===== src/rtl/fp_pkg.sv =====
// -----------------------------------------------------------------------------
// fp_pkg
// Shared definitions for the FP adder back end: field widths, special exponent
// and result encodings, and the state encoding of the normalise/round stage.
// -----------------------------------------------------------------------------
package fp_pkg;

  localparam int EXP_W  = 8;             // exponent width
  localparam int MANT_W = 23;            // stored mantissa width
  localparam int SUM_W  = MANT_W + 2;    // carry + hidden + fraction

  localparam logic [EXP_W-1:0] EXP_MAX = 8'hFF;

  // Packed single-precision special values.
  localparam logic [31:0] QNAN    = 32'h7FC0_0000;
  localparam logic [31:0] INF_POS = 32'h7F80_0000;
  localparam logic [31:0] INF_NEG = 32'hFF80_0000;

  // Safety bound on left shifts. A non-zero legal sum reaches the hidden bit
  // in at most MANT_W shifts, so this limit is never the deciding condition.
  localparam logic [4:0] MAX_SHIFTS = 5'd23;

  typedef enum logic [1:0] {
    ST_IDLE = 2'd0,
    ST_NORM = 2'd1,
    ST_DONE = 2'd2
  } norm_state_t;

endpackage : fp_pkg


===== src/rtl/fp_pack.sv =====
// -----------------------------------------------------------------------------
// fp_pack
// Combinational assembly of a packed IEEE-754 single from sign, exponent and
// mantissa fields, with the zero and overflow-to-infinity cases folded in.
//
// Ports
//   sign        in   1        result sign (ignored for a zero result)
//   exp         in   EXP_W    biased exponent
//   mant        in   MANT_W   stored fraction
//   force_inf   in   1        emit signed infinity, raise ovf
//   force_zero  in   1        emit +0, raise zero (wins over force_inf)
//   result      out  32       {sign, exp, mant}
//   ovf         out  1        result overflowed to infinity
//   zero        out  1        result is exact zero
// -----------------------------------------------------------------------------
module fp_pack
  import fp_pkg::*;
(
  input  logic              sign,
  input  logic [EXP_W-1:0]  exp,
  input  logic [MANT_W-1:0] mant,
  input  logic              force_inf,
  input  logic              force_zero,
  output logic [31:0]       result,
  output logic              ovf,
  output logic              zero
);

  // NOTE: every output gets a default at the top of the block so that no
  // path through the if-chain leaves a value unassigned, which would infer a latch.
  always_comb begin
    result = {sign, exp, mant};
    ovf    = 1'b0;
    zero   = 1'b0;
    if (force_zero) begin
      // An exact zero is always +0 regardless of the operand signs.
      result = '0;
      zero   = 1'b1;
    end else if (force_inf) begin
      result = {sign, EXP_MAX, {MANT_W{1'b0}}};
      ovf    = 1'b1;
    end
  end

endmodule : fp_pack


===== src/rtl/fp_norm_round_stage.sv =====
// -----------------------------------------------------------------------------
// fp_norm_round_stage
// Stage 3 of the FP adder. Consumes the stage-2 pipeline register (unsigned
// 25-bit magnitude sum, common exponent, sign/control bits), normalises it one
// left shift per cycle and emits a packed single. Rounding is truncation; no
// guard bits reach this stage, so a right shift on carry simply drops bit 0.
// Valid/ready handshakes on both sides absorb the variable latency.
//
// Ports
//   clk          in   1       rising-edge clock
//   rst          in   1       synchronous active-high reset
//   in_valid     in   1       stage-2 data valid
//   in_ready     out  1       stage can accept (IDLE and not in reset)
//   intmdt_sum2  in   SUM_W   magnitude; [24]=carry, [23]=hidden bit
//   exp_a2       in   EXP_W   common (larger) exponent
//   sign_a2      in   1       sign of operand A
//   sign_b2      in   1       sign of operand B
//   xor2         in   1       effective subtraction
//   s2           in   1       magnitude was negated (|B|>|A|)
//   out_valid    out  1       result valid, held until out_ready
//   out_ready    in   1       downstream accepts result
//   out_result   out  32      {sign, exp, mantissa}
//   out_ovf      out  1       overflow to infinity
//   out_zero     out  1       exact zero result
// -----------------------------------------------------------------------------
module fp_norm_round_stage
  import fp_pkg::*;
(
  input  logic              clk,
  input  logic              rst,
  input  logic              in_valid,
  output logic              in_ready,
  input  logic [SUM_W-1:0]  intmdt_sum2,
  input  logic [EXP_W-1:0]  exp_a2,
  input  logic              sign_a2,
  input  logic              sign_b2,
  input  logic              xor2,
  input  logic              s2,
  output logic              out_valid,
  input  logic              out_ready,
  output logic [31:0]       out_result,
  output logic              out_ovf,
  output logic              out_zero
);

  norm_state_t       state;
  logic [SUM_W-1:0]  sum_r;
  logic [EXP_W-1:0]  exp_r;
  logic              sign_r;
  logic [4:0]        shift_cnt;

  // On an effective subtraction where B's magnitude won, the result takes B's sign.
  logic rsign_in;
  assign rsign_in = (xor2 & s2) ? sign_b2 : sign_a2;

  // in_ready depends on state only (plus reset), never on in_valid.
  assign in_ready = (state == ST_IDLE) && !rst;

  // ---------------------------------------------------------------------------
  // Per-cycle normalisation decision while in NORM.
  // ---------------------------------------------------------------------------
  logic              finish;
  logic              shift_left;
  logic              pk_sign;
  logic [EXP_W-1:0]  pk_exp;
  logic [MANT_W-1:0] pk_mant;
  logic              pk_inf;
  logic              pk_zero;
  logic [EXP_W-1:0]  exp_inc;

  assign exp_inc = exp_r + 8'd1;

  always_comb begin
    finish     = 1'b0;
    shift_left = 1'b0;
    pk_sign    = sign_r;
    pk_exp     = exp_r;
    pk_mant    = sum_r[MANT_W-1:0];
    pk_inf     = 1'b0;
    pk_zero    = 1'b0;

    if (exp_r == EXP_MAX) begin
      // Inf/NaN operand: pass the payload through unchanged.
      finish = 1'b1;
    end else if (sum_r == '0) begin
      finish  = 1'b1;
      pk_zero = 1'b1;
    end else if (sum_r[SUM_W-1]) begin
      // Carry out: renormalise right by one, truncating the dropped bit.
      finish  = 1'b1;
      pk_exp  = exp_inc;
      pk_mant = sum_r[MANT_W:1];
      pk_inf  = (exp_inc == EXP_MAX);
    end else if (sum_r[MANT_W]) begin
      finish = 1'b1;
    end else if ((exp_r <= 8'd1) || (shift_cnt == MAX_SHIFTS)) begin
      // Cannot shift further without leaving the normal range: emit denormal.
      finish = 1'b1;
      pk_exp = '0;
    end else begin
      shift_left = 1'b1;
    end
  end

  logic [31:0] pk_result;
  logic        pk_ovf;
  logic        pk_zero_flag;

  fp_pack u_pack (
    .sign       (pk_sign),
    .exp        (pk_exp),
    .mant       (pk_mant),
    .force_inf  (pk_inf),
    .force_zero (pk_zero),
    .result     (pk_result),
    .ovf        (pk_ovf),
    .zero       (pk_zero_flag)
  );

  // ---------------------------------------------------------------------------
  // FSM, shifter, counter and registered outputs.
  // ---------------------------------------------------------------------------
  // NOTE: state is updated with non-blocking assignments so every register
  // samples pre-edge values, independent of statement order in the block.
  always_ff @(posedge clk) begin
    if (rst) begin
      // NOTE: the datapath registers are reset along with control; they are
      // few flops and this keeps the outputs deterministic after reset.
      state      <= ST_IDLE;
      sum_r      <= '0;
      exp_r      <= '0;
      sign_r     <= 1'b0;
      shift_cnt  <= '0;
      out_valid  <= 1'b0;
      out_result <= '0;
      out_ovf    <= 1'b0;
      out_zero   <= 1'b0;
    end else begin
      case (state)
        ST_IDLE: begin
          if (in_valid) begin
            sum_r     <= intmdt_sum2;
            exp_r     <= exp_a2;
            sign_r    <= rsign_in;
            shift_cnt <= '0;
            state     <= ST_NORM;
          end
        end

        ST_NORM: begin
          if (finish) begin
            out_result <= pk_result;
            out_ovf    <= pk_ovf;
            out_zero   <= pk_zero_flag;
            out_valid  <= 1'b1;
            state      <= ST_DONE;
          end else if (shift_left) begin
            sum_r     <= sum_r << 1;
            exp_r     <= exp_r - 8'd1;
            shift_cnt <= shift_cnt + 5'd1;
          end
        end

        ST_DONE: begin
          if (out_ready) begin
            out_valid <= 1'b0;
            state     <= ST_IDLE;
          end
        end

        default: begin
          out_valid <= 1'b0;
          state     <= ST_IDLE;
        end
      endcase
    end
  end

endmodule : fp_norm_round_stage


===== config.mk =====
export PLATFORM = ihp-sg13g2
export DESIGN_NAME = fp_norm_round_stage
export DESIGN_NICKNAME = d
export VERILOG_FILES = /design/src/rtl/fp_pkg.sv /design/src/rtl/fp_pack.sv /design/src/rtl/fp_norm_round_stage.sv
export SDC_FILE = /design/constraint.sdc
export NUM_CORES = 1
export LEC_CHECK = 0
export ABC_AREA = 1
export BUFFER_PORTS_ARGS = -buffer_cell sg13g2_buf_2
export CORE_UTILIZATION = 60
export CTS_BUF_LIST = sg13g2_buf_2 sg13g2_buf_4 sg13g2_buf_8
export CTS_CLUSTER_SIZE = 5
export DETAILED_ROUTE_END_ITERATION = 10
export GPL_ROUTABILITY_DRIVEN = 0
export PLACE_DENSITY = 0.85
export SYNTH_ARGS = -nofsm -noshare
export SYNTH_HDL_FRONTEND = slang
export SYNTH_SLANG_ARGS = --single-unit

===== constraint.sdc =====
create_clock -name clk -period 2.8 [get_ports clk]
set_input_delay 0.84 -clock clk [delete_from_list [all_inputs] [get_ports clk]]
set_output_delay 0.84 -clock clk [all_outputs]
set_load 0.01 [all_outputs]

# After elaboration in Yosys (flattened, before gate mapping)
# Cells that the tools add are included.
[totals]
reg_bits = 76
input_bits = 41
output_inout_bits = 36
wordCells = 84
[classes]
n_addsub = 3
magnitude_cmp = 1
eq_ne = 10
n_mux = 48
n_bitwise = 2
n_reduce_logical = 11
[ops]
columns = ["cell", "n"]
rows = [
  ["$mux 25", 3],
  ["$mux 23", 3],
  ["$mux 8", 8],
  ["$pmux 25 s2", 1],
  ["$mux 32", 1],
  ["$mux 31", 1],
  ["$logic_not 25->1", 1],
  ["$mux 1", 21],
  ["$eq 8x8->1 const B", 2],
  ["$pmux 8 s2", 1],
  ["$mux 5", 3],
  ["$ne 2x2->1 const B", 5],
  ["$pmux 5 s2", 1],
  ["$add 8x1->8 const B", 1],
  ["$le 8x1->1 const B", 1],
  ["$sub 8x1->8 const B", 1],
  ["$mux 2", 3],
  ["$pmux 2 s3", 1],
  ["$reduce_and 3->1", 2],
  ["$add 5x1->5 const B", 1],
  ["$eq 5x5->1 const B", 1],
  ["$reduce_and 2->1", 2],
  ["$reduce_and 4->1", 1],
  ["$pmux 1 s3", 1],
  ["other kinds (9)", 9],
]

# Longest topological paths before layout
# Gate-level depths: netlist of the first run.
[depth]
ltp_word = 10
depth_mapped = 14
mapped_depth_nobuf = 11

# Cells and area by module
# Synthesis of the first run repeated with hierarchy kept, for this count alone.
[unflattened]
hier_cells = 706
hier_area_um2 = 9821.3
[by_module_without_submodules]
columns = ["mod", "instances", "cells_per_inst", "area_each_um2", "seq_area_each_um2"]
rows = [
  ["fp_norm_round_stage", 1, 633, 8812.5, 3723.1],
  ["fp_pack", 1, 73, 1008.8, 0.0],
]

# Worst setup path after synthesis of the first run
# No wires, ideal clock.
[synth_timing]
path_kind = "input -> output"
from = "in rst"
to = "out in_ready"
t_arrival_ns = 1.175
t_required_ns = 1.960
setup_slack_ns = 0.785
path_stages = 3
path_buffers = 2
cell_sequence = "buf_1 -> buf_1 -> nor3_1"
[synth_between]
elab_chain_len = 2
[synth_lines]
columns = ["element", "line_no", "rtl"]
rows = [
  ["from (decl)", "fp_norm_round_stage.sv:30", "input logic rst,"],
  ["$logic_not 1->1", "fp_norm_round_stage.sv:57", "assign in_ready = (state == ST_IDLE) && !rst;"],
  ["$logic_and 1x1->1", "fp_norm_round_stage.sv:57", ""],
  ["to (decl)", "fp_norm_round_stage.sv:32", "output logic in_ready,"],
]
# No other way between the ends.

# Final worst setup path of the first run
[layout_timing]
from = "reg exp_r[5]"
to = "reg sum_r[7]"
[layout_between]
elab_chain_len = 9
word_cells_on_any_way = 16
[layout_lines]
columns = ["element", "line_no", "rtl"]
rows = [
  ["from (decl)", "fp_norm_round_stage.sv:48", "logic [EXP_W-1:0] exp_r;"],
  ["from (signal assigned)", "fp_norm_round_stage.sv:143", "exp_r <= exp_a2;"],
  ["from (signal assigned)", "fp_norm_round_stage.sv:159", "exp_r <= exp_r - 8'd1;"],
  ["$le 8x1->1", "fp_norm_round_stage.sv:96", "end else if ((exp_r <= 8'd1) || (shift_cnt == MAX_SHIFTS)) begin"],
  ["$logic_or 1x1->1", "fp_norm_round_stage.sv:96", ""],
  ["$mux 1", "fp_norm_round_stage.sv:96", ""],
  ["$mux 1", "fp_norm_round_stage.sv:94", "end else if (sum_r[MANT_W]) begin"],
  ["$mux 1", "fp_norm_round_stage.sv:88", "end else if (sum_r[SUM_W-1]) begin"],
  ["$mux 1", "fp_norm_round_stage.sv:85", "end else if (sum_r == '0) begin"],
  ["$mux 1", "fp_norm_round_stage.sv:82", "if (exp_r == EXP_MAX) begin"],
  ["$ne 2x2->1 (no source line)", "--", ""],
  ["$reduce_and 4->1 (no source line) *", "--", ""],
  ["to (signal assigned)", "fp_norm_round_stage.sv:142", "sum_r <= intmdt_sum2;"],
  ["to (signal assigned)", "fp_norm_round_stage.sv:158", "sum_r <= sum_r << 1;"],
  ["to (decl)", "fp_norm_round_stage.sv:47", "logic [SUM_W-1:0] sum_r;"],
]
# Every way passes the cells marked *; elsewhere a longest branch is shown, timed or not.
# A chain may end at the register's enable or synchronous reset.

==> metrics.md, run 1 <==
| Metric | Value |
|---|---|
| Status | finished, violations left |
| Failing checks | fanout limit |
| Row count | 31 |
| CP Data Arrival Time | 2.25 ns |
| Req. time, crit path | roughly 3 ns |
| Commonest non-fill, non-tap cells in the layout | nand2_1, a21oi_1, nand3_1 |
| Initial DRC count | 340 |
| Gate power share | 23.2% |
| Post-synth cell types | 27 |
| Core Area | about 14000 um2 |
| FF/Latch Area | approximately 3700 um2 |
| Cell Pwr Density | 315 nW/um2 |
| Final worst-path setup slack | around 0.75 ns |
| Antenna violation net count after detailed routing | 0 |
| Lkg Pwr | 288 nW |
| Tap Count | 0 |
| Yosys reg bits | 76 |
| Fin. Hold Viols | 0 |
| Synth-to-layout area growth | 16.4% |
| # Post-CTS Setup Buffers | 0 |
| Final slew viol count | 0 |
| Global route hottest layer | Metal2 |
| Max FO, Critical Path | 8 |
| Clk sinks | 76 |
| Clk_skew | ~0.0033 ns |
| Fin util | just over 70% |
| Sw Share | about a quarter |
| CTS tree | built |
| Grt total ovfl | 0 |
| Cells after Synth | 647 |
| Commonest non-fill, non-tap cell in the layout | nand2_1 |
| CP Launch Type | register |
| Top FF cell, synth | dfrbpq_1 |
| Max clock buf depth | 2 |
| Critical path class | reg2reg |
| Internal | around 2.4 mW |
| Die Height | 155 um |
| Area of the multi-input gates | 4150 um2 |
| Drt total wl | 17.7 mm |
| Max-fanout violation count | 1 |
| Initial antenna violation count | 0 |
| Residual DRC | 0 |
| Worst slew pin tran | approximately 0.36 ns |
| Switch Pwr | 830 uW |
| Global-route wire length before repair | about 28 mm |
| Tmin final | 2.05 ns |
| Clk Tree Root Cell | buf_4 |
| Max_slew headroom | 85.5% |
| Share of post-route cells with drive strength above 1 | 12.5% |
| Clk slew on worst S/H paths | 0.03 ns |
| Dpl ws | 0.771 ns |
| Post-synthesis sequential area ratio | 42.8% |
| First-pass detailed-route iteration total | 5 |
| Largest net degree at the start of global routing | 17 |
| Wirelength per Cell | 21.4 um |
| # diodes | 0 |
| Critical Path Sink Type | register |
| CTS resizes | 0 |
| Average vias per placed instance | 5.83 |
| Fmax | about 490 MHz |
| Setup_tns | 0 ns |
| Average cell area after synthesis | 13.5 um2 |
| Full die area | between 20000 and 25000 um2 |
| Top Ports | 77 |
| Final setup fails | 0 |
| Final net count | 866 |
| Worst-Skew Late Latency | 0.33 ns |
| Total CTS buffers | 17 |
| Port bufs | 76 |
| Max-Cap Viols | 0 |
| Maximum VDD drop | between 4 and 5 mV |
| Period utilization | 73.3% |
| Htree depth | 4 |
| Synthesized area | a little under 9000 um2 |
| Synth Warn # | 1 |
| Power Total | between 3 and 4 mW |
| Routing usage on Metal2 | 27.2% |
| Flop pwr share | a little over half |
| Layout fillers | 695 |
| Total track usage | 10.1% |
| Clk pwr share | around 23% |
| Die width | about 160 um |
| Total number of vias | 4819 |
| RSZ-0062 raised after global routing | no |
| Placed wire-length estimate | about 14 mm |
| Worst hold path class | reg2reg |
| Metal3 usage | 14.7% |
| Metal4 Track Usage GR | 0.114% |
| Vias in the first global route | 4745 |
| Post-CTS Hold Buffers | 0 |
| Initial Util | around three fifths |
power groups by stage:
stage / clock, mW / combinational (mW) / sequential, mW
final: 0.717 / 0.741 / 1.73
after floorplan: 0 / 0.626 / 1.71
after detailed placement: 0 / 0.727 / 1.74
after CTS: 0.730 / 0.732 / 1.73
after global placement: 0 / 0.702 / 1.74
after global routing: 0.770 / 0.833 / 1.74
per-stage QoR:
stage | hold slack [ns] | cells | instance area, um2
2_1_floorplan | 0.282 | 722 | 9250
3_3_place_gp | 0.293 | 806 | 9720
3_5_place_dp | 0.299 | 806 | 9720
4_1_cts | 0.308 | 827 | 10100
5_1_grt | 0.324 | 827 | 10100
6_report | 0.304 | 827 | 10100
flip-flops by register name, summed over array words and instances, names as in the netlist:
signal / cells
exp_r: 8
out_result: 32
state: 2
sum_r: 25
shift_cnt: 5
pk_sign: 1
out_zero: 1
out_ovf: 1
out_valid: 1
cells by family after synthesis:
kind of cell / count (synthesis) / share of synthesized area, %
other: 1 / 0.0834
buffers and inverters: 81 / 9.44
AO/OA/AOI/OAI: 149 / 15.7
flip-flops: 76 / 42.8
AND/OR/NAND/NOR: 339 / 31.9
XOR/XNOR: 1 / 0.167
synthesized netlist by cell type, types with 3 or more instances:
| master | number | area share [%] |
|---|---|---|
| nand2_1 | 137 | 11 |
| a21oi_1 | 117 | 12 |
| nand3_1 | 83 | 8.6 |
| dfrbpq_1 | 76 | 43 |
| nand2b_1 | 51 | 5.3 |
| nor2_1 | 46 | 3.8 |
| o21ai_1 | 28 | 2.9 |
| buf_1 | 25 | 2.1 |
| inv_1 | 25 | 1.6 |
| buf_2 | 13 | 1.4 |
| buf_8 | 12 | 3.3 |
| nor2b_1 | 6 | 0.63 |
| nor3_1 | 5 | 0.52 |
| nand2_2 | 4 | 0.50 |
| buf_4 | 3 | 0.50 |
path summary, 6_finish.rpt:
check,from,end,slack [ns],cells past startpoint
max,exp_r[5]$_SDFFE_PP0P_,sum_r[7]$_SDFFE_PP0P_,0.75,13
min,out_result[20]$_SDFFE_PP0P_,out_result[20]$_SDFFE_PP0P_,0.30,2
max reg2reg,exp_r[5]$_SDFFE_PP0P_,sum_r[7]$_SDFFE_PP0P_,0.75,13
min reg2reg,out_result[20]$_SDFFE_PP0P_,out_result[20]$_SDFFE_PP0P_,0.30,2
cell type report:
class                           count  area share (%)
Tie cell                           76            5.44
Inverter                           27            1.49
Multi-Input combinational cell    489            41.0
Sequential cell                    76            36.7
Clock buffer                       17            3.87
Timing Repair Buffer              138            11.2
Clock inverter                      4           0.215
per-layer routing:
layer	wire length, um	vias up
Metal1	-	2475
Metal2	9360	2135
Metal3	7330	202
Metal4	955	7
Metal5	36	-
worst max-delay path, stage by stage (launching register included):
cell and delay (ns):
dfrbpq_1 0.19, buf_1 0.18, nor2_1 0.08, nand2_1 0.04, nor2_1 0.04, nor2_1 0.09, nand2_1 0.07, nor2_1 0.14
nand3_1 0.30, nand2_2 0.15, buf_1 0.22, buf_1 0.22, nand2b_1 0.10, a21oi_1 0.10
(Power assumes the default switching activity.)
==> run 2: changes to the inputs <==
--- a/config.mk
+++ b/config.mk
@@ -7,12 +7,12 @@
 export LEC_CHECK = 0
 export ABC_AREA = 1
 export BUFFER_PORTS_ARGS = -buffer_cell sg13g2_buf_2
-export CORE_UTILIZATION = 60
+export CORE_UTILIZATION = 54
 export CTS_BUF_LIST = sg13g2_buf_2 sg13g2_buf_4 sg13g2_buf_8
 export CTS_CLUSTER_SIZE = 5
 export DETAILED_ROUTE_END_ITERATION = 10
 export GPL_ROUTABILITY_DRIVEN = 0
-export PLACE_DENSITY = 0.85
+export PLACE_DENSITY = 0.8
 export SYNTH_ARGS = -nofsm -noshare
 export SYNTH_HDL_FRONTEND = slang
 export SYNTH_SLANG_ARGS = --single-unit
==> constraint.sdc (replaced) <==
create_clock -name clk -period 1.68 [get_ports clk]
set_input_delay 0.504 -clock clk [delete_from_list [all_inputs] [get_ports clk]]
set_output_delay 0.504 -clock clk [all_outputs]
set_load 0.01 [all_outputs]
==> run 2 against run 1 <==
  * The run still ends with fanout limit unresolved
  * Clock skew increased by 0.0047 ns
  * Worst hold slack about the same
  * Routed wire length increased by 2.3%
  * Critical path type unchanged
==> metrics.md, run 2 (synthesis gave the netlist of run 1 again) <==
| Metric | Value |
|---|---|
| Status | finished, violations left |
| Failing checks | fanout limit |
| Fmax | 645 MHz |
| Drt total wl | 18.1 mm |
| Clk Tree Root Cell | buf_4 |
| Max clock buf depth | 2 |
| CP bufs+invs | 3 |
| Synth-to-layout area growth | 18.9% |
| Port bufs | 76 |
| Initial Util | 55.1% |
| Max_slew headroom | 88.1% |
| Largest regs | out_result x32, sum_r x25, exp_r x8 |
| Residual DRC | 0 |
| Tap Count | 0 |
| Core Area | 15800 um2 |
| Top Ports | 77 |
| # diodes | 0 |
| Vias in the first global route | 4725 |
| Average vias per placed instance | between 5 and 6 |
| Clk slew on worst S/H paths | roughly 0.030 ns |
| First-pass detailed-route iteration total | 4 |
| RSZ-0062 raised after global routing | no |
| Fin. Hold Viols | 0 |
| Global-route wire length before repair | 29.1 mm |
| Clk sinks | 76 |
| Initial antenna violation count | 0 |
| Largest net degree at the start of global routing | 17 |
| Final setup fails | 0 |
| Total CTS buffers | 17 |
| CP top delay family | simple AND/OR/NAND/NOR gates |
| Placed wire-length estimate | 14.3 mm |
| Setup_tns | 0 ns |
| Most common cell on crit path | nor2_1 |
| Tmin final | 1.55 ns |
| Max FO, Critical Path | 7 |
| Critical Path Sink Type | register |
| Cell Pwr Density | roughly 520 nW/um2 |
| Max-Cap Viols | 0 |
| Commonest non-fill, non-tap cell in the layout | nand2_1 |
| Die width | 162 um |
| CTS tree | built |
| Max-fanout violation count | 1 |
| Maximum VDD drop | between 6 and 7 mV |
| Clk pwr share | 22.4% |
| Fin util | 65.5% |
| Share of post-route cells with drive strength above 1 | 13.6% |
| Row count | 33 |
| CP Data Arrival Time | 1.75 ns |
| Largest Register | out_result |
| Final net count | 886 |
| Critical path's slowest cell | dfrbpq_1 |
| Antenna violation net count after detailed routing | 0 |
| Die Height | 162 um |
| Gate power share | 24.5% |
| Largest register FFs | 32 |
| Total number of vias | roughly 4800 |
| Min Hold Slack | 0.304 ns |
| Initial DRC count | 328 |
| Req. time, crit path | 1.88 ns |
| Final slew viol count | 0 |
| Flop pwr share | roughly 53% |
| Commonest non-fill, non-tap cells in the layout | nand2_1, a21oi_1, nand3_1 |
| Slowest stage delay, CP | 0.26 ns |
| Grt total ovfl | 0 |
| Period utilization | 92.2% |
| Lkg Pwr | between 300 and 400 nW |
| Worst-Skew Late Latency | 0.34 ns |
| Worst hold path class | reg2reg |
| Clk_skew | 0.00795 ns |
| Internal | 4.00 mW |
| Wirelength per Cell | 21.4 um |
| Worst-path cell chain | inv_1 > nand2_1 > nor2_1 > nor2_1 > nand2_1 > nor2_1 > nand3_1 > nand2_2 > buf_2 > buf_1 > nand2b_1 > a21oi_1 |
| Switch Pwr | 1.42 mW |
| Htree depth | 4 |
| Sw Share | 26.2% |
| Total track usage | 9.43% |
| Worst slew pin tran | 0.298 ns |
| Full die area | around 26000 um2 |
| CP Launch Type | register |
| Critical path class | reg2reg |
[run 2: worst paths after layout]
| check | startpoint | end | slack [ns] | cells past startpoint |
|---|---|---|---|---|
| setup / recovery | exp_r[6]$_SDFFE_PP0P_ | sum_r[16]$_SDFFE_PP0P_ | 0.13 | 12 |
| hold / removal | out_result[11]$_SDFFE_PP0P_ | out_result[11]$_SDFFE_PP0P_ | 0.30 | 2 |
| setup reg to reg | exp_r[6]$_SDFFE_PP0P_ | sum_r[16]$_SDFFE_PP0P_ | 0.13 | 12 |
| hold reg to reg | out_result[11]$_SDFFE_PP0P_ | out_result[11]$_SDFFE_PP0P_ | 0.30 | 2 |
[run 2: worst register-to-register path, delay by kind of cell (launching register included)]
family / cells / stage delay, ns
compound gates: 1 / 0.08
simple gates: 8 / 0.75
flops: 1 / 0.26
buf+inv: 3 / 0.33
[run 2: routing by layer]
layer | vias to the layer above | track usage (%) | routed length [um]
Metal1 | 2517 | - | -
Metal2 | 2140 | 24.7 | 9580
Metal3 | 182 | 14.2 | 7610
Metal4 | 10 | 0.0518 | 856
Metal5 | - | 0 | 35
[run 2: timing repair]
| item | in CTS | in global routing |
|---|---|---|
| hold buffers | 0 | 0 |
| resized for setup | 0 | 4 |
| setup endpoints to repair | 0 | 14 |
| setup buffers | 0 | 5 |
[run 2: cell type report]
type                    instances  area, um2
fillers                       854       5460
multi-input cells             489       4150
flip-flops and latches         76       3720
repair buffers                158       1360
tie cells                      76        552
clock buffers                  17        392
inverters                      27        151
clock inverters                 4       21.8
[run 2: power groups by stage]
stage / clock [mW] / sequential, mW / combinational, mW
final: 1.21 / 2.88 / 1.33
after global routing: 1.32 / 2.90 / 1.48
after CTS: 1.24 / 2.88 / 1.29
after detailed placement: 0 / 2.91 / 1.28
after global placement: 0 / 2.90 / 1.25
after floorplan: 0 / 2.85 / 1.04
[run 2: metrics by stage]
stage                     total power, mW  area [um2]  setup slack, ns  cells
after floorplan                      3.89        9250            0.337    722
after global placement               4.15        9890            0.214    821
after detailed placement             4.19        9890            0.127    821
after CTS                            5.41       10300           0.0988    842
after global routing                 5.71       10400          0.00365    847
final                                5.43       10400            0.130    847
